<file path="config.mk">
export PLATFORM = asap7
export DESIGN_NAME = fetch_sequencer_flat
export DESIGN_NICKNAME = d
export VERILOG_FILES = /design/src/rtl/fetch_sequencer_if.sv /design/src/rtl/fetch_sequencer.sv /design/src/flat_wrapper.sv
export SDC_FILE = /design/constraint.sdc
export NUM_CORES = 1
export LEC_CHECK = 0
export BUFFER_PORTS_ARGS = -buffer_cell BUFx2_ASAP7_75t_R
export CORE_MARGIN = 1.2
export CORE_UTILIZATION = 60
export CORNER = TC
export DETAILED_ROUTE_END_ITERATION = 8
export PLACE_DENSITY = 0.88
export SYNTH_ARGS = -nofsm -noshare
export SYNTH_HDL_FRONTEND = slang
export SYNTH_SLANG_ARGS = --single-unit
</file>
<file path="constraint.sdc">
# times in ps, capacitances in fF
create_clock -name clk -period 630 [get_ports clk]
set_input_delay 126 -clock clk [delete_from_list [all_inputs] [get_ports clk]]
set_output_delay 126 -clock clk [all_outputs]
set_load 10 [all_outputs]
</file>
<file path="src/rtl/fetch_sequencer_if.sv">
// Fetch sequencer bus bundle: instruction memory handshake, decoder hookup and execute status.
// The master side is the sequencer; the slave side is memory, decoder and datapath.
interface fetch_sequencer_if;
    logic        imem_req;
    logic [31:0] imem_addr;
    logic [31:0] imem_rdata;
    logic        imem_ready;

    logic [31:0] instruction;
    logic [1:0]  cnt_set;
    logic        stop;
    logic        ins_JAL;
    logic [31:0] IM;

    logic [31:0] pc;
    logic [31:0] link_addr;
    logic        exec_valid;
    logic [1:0]  exec_step;
    logic        halted;
    logic        fault;

    modport master (
        output imem_req, imem_addr, instruction, pc, link_addr,
               exec_valid, exec_step, halted, fault,
        input  imem_rdata, imem_ready, cnt_set, stop, ins_JAL, IM
    );

    modport slave (
        input  imem_req, imem_addr, instruction, pc, link_addr,
               exec_valid, exec_step, halted, fault,
        output imem_rdata, imem_ready, cnt_set, stop, ins_JAL, IM
    );
endinterface

</file>
<file path="src/rtl/fetch_sequencer.sv">
// Multi-cycle fetch/decode/execute sequencer owning PC and IR.
// Latency: fetch cycles (>=1) + 1 decode + (N+1) execute per instruction.
// Backpressure: imem_req/imem_addr held stable until imem_ready; halt is absorbing.
module fetch_sequencer #(
    parameter logic [31:0] RESET_PC = 32'h0000_0000
) (
    input  logic              clk,
    input  logic              rst_n,
    fetch_sequencer_if.master bus
);

    localparam logic [1:0] ST_FETCH  = 2'd0;
    localparam logic [1:0] ST_DECODE = 2'd1;
    localparam logic [1:0] ST_EXEC   = 2'd2;
    localparam logic [1:0] ST_HALT   = 2'd3;

    logic [1:0]  state_q, state_d;
    logic [31:0] pc_q, pc_d;
    logic [31:0] ir_q, ir_d;
    logic [31:0] target_q, target_d;
    logic [1:0]  step_q, step_d;
    logic [1:0]  n_q, n_d;
    logic        jal_q, jal_d;
    logic        halted_q, halted_d;
    logic        fault_q, fault_d;
    logic        armed_q, armed_d;

    logic [31:0] jal_offset;
    logic        unused_im_hi;

    // JAL immediate carries imm[20:1]; rebuild the byte offset with sign extension.
    assign jal_offset   = {{11{bus.IM[19]}}, bus.IM[19:0], 1'b0};
    assign unused_im_hi = ^bus.IM[31:20];

    // The request stays low for the first cycle out of reset so a fetch in
    // flight when reset hit is visibly abandoned before restarting at RESET_PC.
    assign bus.imem_req    = (state_q == ST_FETCH) && armed_q;
    assign bus.imem_addr   = pc_q;
    assign bus.instruction = ir_q;
    assign bus.pc          = pc_q;
    assign bus.link_addr   = pc_q + 32'd4;
    assign bus.exec_valid  = (state_q == ST_EXEC);
    assign bus.exec_step   = (state_q == ST_EXEC) ? step_q : 2'd0;
    assign bus.halted      = halted_q;
    assign bus.fault       = fault_q;

    always_comb begin
        state_d  = state_q;
        pc_d     = pc_q;
        ir_d     = ir_q;
        target_d = target_q;
        step_d   = step_q;
        n_d      = n_q;
        jal_d    = jal_q;
        halted_d = halted_q;
        fault_d  = fault_q;
        armed_d  = 1'b1;

        case (state_q)
            ST_FETCH: begin
                if (armed_q && bus.imem_ready) begin
                    ir_d    = bus.imem_rdata;
                    state_d = ST_DECODE;
                end
            end
            ST_DECODE: begin
                if (bus.stop) begin
                    halted_d = 1'b1;
                    state_d  = ST_HALT;
                end else begin
                    n_d      = bus.cnt_set;
                    jal_d    = bus.ins_JAL;
                    target_d = pc_q + jal_offset;
                    step_d   = 2'd0;
                    state_d  = ST_EXEC;
                end
            end
            ST_EXEC: begin
                if (step_q != n_q) begin
                    step_d = step_q + 2'd1;
                end else if (!jal_q) begin
                    pc_d    = pc_q + 32'd4;
                    state_d = ST_FETCH;
                end else if (target_q[1]) begin
                    halted_d = 1'b1;
                    fault_d  = 1'b1;
                    state_d  = ST_HALT;
                end else begin
                    pc_d    = target_q;
                    state_d = ST_FETCH;
                end
            end
            default: begin
                state_d = ST_HALT;
            end
        endcase
    end

    always_ff @(posedge clk) begin
        if (!rst_n) begin
            state_q  <= ST_FETCH;
            pc_q     <= RESET_PC;
            ir_q     <= 32'd0;
            target_q <= 32'd0;
            step_q   <= 2'd0;
            n_q      <= 2'd0;
            jal_q    <= 1'b0;
            halted_q <= 1'b0;
            fault_q  <= 1'b0;
            armed_q  <= 1'b0;
        end else begin
            state_q  <= state_d;
            pc_q     <= pc_d;
            ir_q     <= ir_d;
            target_q <= target_d;
            step_q   <= step_d;
            n_q      <= n_d;
            jal_q    <= jal_d;
            halted_q <= halted_d;
            fault_q  <= fault_d;
            armed_q  <= armed_d;
        end
    end

endmodule

</file>
<file path="src/flat_wrapper.sv">
// flat-port wrapper written by rule: the top's interface ports become plain ports
module fetch_sequencer_flat 
#(
    parameter logic [31:0] RESET_PC = 32'h0000_0000
)
  (clk, rst_n, bus_imem_req, bus_imem_addr, bus_instruction, bus_pc, bus_link_addr, bus_exec_valid, bus_exec_step, bus_halted, bus_fault, bus_imem_rdata, bus_imem_ready, bus_cnt_set, bus_stop, bus_ins_JAL, bus_IM);
  fetch_sequencer_if bus_i ();
  input  logic clk;
  input  logic rst_n;
  output wire logic [$bits(bus_i.imem_req)-1:0] bus_imem_req;
  output wire logic [$bits(bus_i.imem_addr)-1:0] bus_imem_addr;
  output wire logic [$bits(bus_i.instruction)-1:0] bus_instruction;
  output wire logic [$bits(bus_i.pc)-1:0] bus_pc;
  output wire logic [$bits(bus_i.link_addr)-1:0] bus_link_addr;
  output wire logic [$bits(bus_i.exec_valid)-1:0] bus_exec_valid;
  output wire logic [$bits(bus_i.exec_step)-1:0] bus_exec_step;
  output wire logic [$bits(bus_i.halted)-1:0] bus_halted;
  output wire logic [$bits(bus_i.fault)-1:0] bus_fault;
  input wire logic [$bits(bus_i.imem_rdata)-1:0] bus_imem_rdata;
  input wire logic [$bits(bus_i.imem_ready)-1:0] bus_imem_ready;
  input wire logic [$bits(bus_i.cnt_set)-1:0] bus_cnt_set;
  input wire logic [$bits(bus_i.stop)-1:0] bus_stop;
  input wire logic [$bits(bus_i.ins_JAL)-1:0] bus_ins_JAL;
  input wire logic [$bits(bus_i.IM)-1:0] bus_IM;
  assign bus_imem_req = bus_i.imem_req;
  assign bus_imem_addr = bus_i.imem_addr;
  assign bus_instruction = bus_i.instruction;
  assign bus_pc = bus_i.pc;
  assign bus_link_addr = bus_i.link_addr;
  assign bus_exec_valid = bus_i.exec_valid;
  assign bus_exec_step = bus_i.exec_step;
  assign bus_halted = bus_i.halted;
  assign bus_fault = bus_i.fault;
  assign bus_i.imem_rdata = bus_imem_rdata;
  assign bus_i.imem_ready = bus_imem_ready;
  assign bus_i.cnt_set = bus_cnt_set;
  assign bus_i.stop = bus_stop;
  assign bus_i.ins_JAL = bus_ins_JAL;
  assign bus_i.IM = bus_IM;
  fetch_sequencer #(.RESET_PC(RESET_PC)) u_core (.clk(clk), .rst_n(rst_n), .bus(bus_i));
endmodule
</file>
==> metrics <==
ratio of routed vias to standard cells 7.74; CP Max Fanout 7; first-pass detailed-route iteration total 4; reg-to-reg endpoint u_core.bus.imem_addr[31]; #FFs+latches synth 105; CTS clk-pin slew, worst paths 37 ps; Longest Clk Path Bufs 2; sequential fraction of the synthesis area 28.2%; vias in the first global route 7771; Distinct cells, synth 38; most frequent CP cell OR4x2; final count of hold timing violations 0; Slew HR 32.2%; Peak Freq 1620 MHz; Final setup viols 0; number of port buffers 189; die span in x 15.9 microns; VDD IR max 1.56 mV; Crit Path Category reg2out; drt initial violations 229; Min Hold Slack 50.8 ps; M2 wire length 882 microns; Fin Setup TNS 0 ps; reg2reg start u_core.bus.imem_addr[6]; FF-to-FF path depth 8; Post-layout nets 1094; Die Y 15.9 microns; Worst-Skew Late Latency 72 ps; CP max stage delay 64 ps; pin count of the biggest net entering global routing 53; Hold EP u_core.target_q[21]; Avg Cell Area, Syn 0.120 sq um; CTS tree done; fin crit share 97.7%; Final Power 0.000483 W; Slowest-stage cell, CP OR4x2; M4 WL 315 microns; Max H-tree Level 3; IO Count 205; number of remaining DRC errors 0; Core ar. 177 sq um; wire length per cell 2.23 microns; R2R Setup Slk 207 ps; Die Area 252 sq um; critical path data arrival time 490 ps; Total Wirelength 2510 microns; worst min-delay path category reg2reg; CTS sink count 105; Syn-to-layout area delta 12.3%; global-route wire length before repair 3840 microns; CTS root buf BUFx4; Hold-fix buffers, CTS 0; HPWL Detailed 1860 microns; Worst setup SP type register; Max-Cap Viols 0; global route overflow 0; yosys warns 1; Routed Antenna Nets 0; power per cell area 3950 nW/um^2; worst path cell trace OR5x1 > OR4x2 > OR4x2 > OR4x2 > OR3x1 > XNOR2x1 > BUFx2; RSZ-0062 raised after global routing false; P_leak 122 nW; Starting Density 61.4%; Hold Crit Start u_core.target_q[21]; Least-Margin Pin Slew 217 ps; most common cell after layout, fill and taps aside BUFx2; total track usage 11.8%; share of post-route cells with drive strength above 1 48.7%; CP Capture Type output pin; Final Slew Violations 0; Synth Instances 905; antenna diode count 0; Setup Skew 6.28 ps; CP Data Required Time 504 ps; vias 8710; min cycle time layout 616 ps; commonest non-fill, non-tap cells in the layout BUFx2, DFFHQNx1, INVx1; wire length on M3 1190 microns; Synth Cell Area 109 sq um; post-layout util 69.0%; Site Rows 49; gpl congestion 0.551; Hold Crit Depth 1; status complete, no violations; number of clock buffers inserted by TritonCTS 9
registers in the layout (all words and copies together) (netlist names):
| name | count |
|---|---|
| u_core.jal_q | 1 |
| u_core.state_q | 2 |
| u_core.step_q | 2 |
| u_core.bus.halted | 1 |
| u_core.target_q | 32 |
| u_core.bus.fault | 1 |
| u_core.bus.imem_addr | 31 |
| u_core.bus.instruction | 32 |
| u_core.armed_q | 1 |
| u_core.n_q | 2 |
cell type report:
| type | count | area [sq um] |
|---|---|---|
| inverters | 103 | 4.51 |
| tie cells | 3 | 0.131 |
| fillers | 956 | 55.0 |
| flip-flops and latches | 105 | 30.6 |
| multi-input cells | 602 | 66.7 |
| clock buffers | 9 | 0.919 |
| repair buffers | 199 | 14.7 |
| well taps | 98 | 2.86 |
| clock inverters | 7 | 1.78 |
cells in the mapped netlist:
cell,number,area (sq um)
AO211x2,2,0.467
AOI22x1,1,0.146
OA21x2,36,3.67
AOI21x1,12,1.40
DFFHQNx1,105,30.6
OA33x2,2,0.292
AND4x1,13,1.33
NAND3x1,1,0.160
OAI21x1,23,2.68
AO222x2,3,0.525
XOR2x2,14,2.25
AO221x1,7,1.02
AO31x2,6,1.40
OR4x1,6,0.612
BUFx2,93,6.78
XNOR2x2,64,10.3
OR5x1,5,0.583
AO21x1,85,7.44
BUFx4f,1,0.117
OA22x2,2,0.292
AND2x2,58,5.07
NAND2x1,38,3.32
OR4x2,1,0.117
OA31x2,1,0.219
TIELOx1,1,0.0437
MAJx2,2,0.262
AND3x1,33,2.89
OAI22x1,9,1.31
OR3x1,26,2.27
AO22x1,14,1.84
NOR2x1,22,1.92
XNOR2x1,1,0.175
AND5x1,2,0.233
AO32x1,18,2.10
AOI211x1,2,0.350
OR2x2,26,2.27
OA211x2,67,7.81
INVx1,103,4.51
worst max-delay path by stage:
| stage | from | depth (start not counted) | slack [ps] | endpoint |
|---|---|---|---|---|
| floorplan | u_core.bus.imem_addr[2] | 7 | 67 | bus_link_addr[31] |
| global placement | u_core.bus.imem_addr[5] | 7 | 84 | bus_link_addr[31] |
| detailed placement | u_core.bus.imem_addr[5] | 7 | 80 | bus_link_addr[31] |
| CTS | u_core.bus.imem_addr[6] | 7 | 12 | bus_link_addr[31] |
| global route | u_core.bus.imem_addr[6] | 7 | 0.6 | bus_link_addr[31] |
| finish | u_core.bus.imem_addr[6] | 7 | 14 | bus_link_addr[31] |
stage by stage:
step	cells	worst slack, ps	cell area [sq um]
3_5_place_dp	1106	80.0	119
5_1_grt	1126	0.593	122
2_1_floorplan	907	66.6	109
6_report	1126	14.4	122
3_3_place_gp	1106	83.9	119
4_1_cts	1126	12.3	122
metal layers:
| metal | vias to the layer above | global-route usage (%) | share of wire [%] |
|---|---|---|---|
| M1 | 3333 | - | - |
| M2 | 4614 | 26.6 | 35 |
| M3 | 644 | 23.5 | 47 |
| M4 | 119 | 3.34 | 13 |
| M5 | 0 | 3.70 | 5.1 |
| M6 | 0 | 0 | 0 |
| M7 | - | 0 | 0 |
what timing repair did:
action / CTS / global route
setup buffers: 4 / 0
resized for setup: 0 / 2
cloned: 0 / 0
endpoints found under the hold margin: 0 / 0
pin swaps: 0 / 0
setup endpoints to repair: 4 / 4
power by group:
part	total, W	leakage [nW]	internal (W)	switching [W]
registers	0.000217	23.3	0.000210	0.00000689
logic	0.000143	96.1	0.0000575	0.0000856
clock network	0.000123	2.51	0.0000372	0.0000857
cells by family after synthesis:
logic type | Yosys count | share of synthesized area (%)
AOI/OAI and AO/OA | 290 | 30.3
other | 1 | 0.0402
adders and majority gates | 2 | 0.241
DFF | 105 | 28.2
and+or+nand+nor | 231 | 19.1
buffers and inverters | 197 | 10.5
xor gates and xnor gates | 79 | 11.7
worst max-delay path: cells and delay by family (launching register included):
kind,cells,cell delay (ps)
and+or+nand+nor,5,287
DFF,1,59
xor gates and xnor gates,1,26
buffers and inverters,1,38
Power figures use the tool's default switching activity.
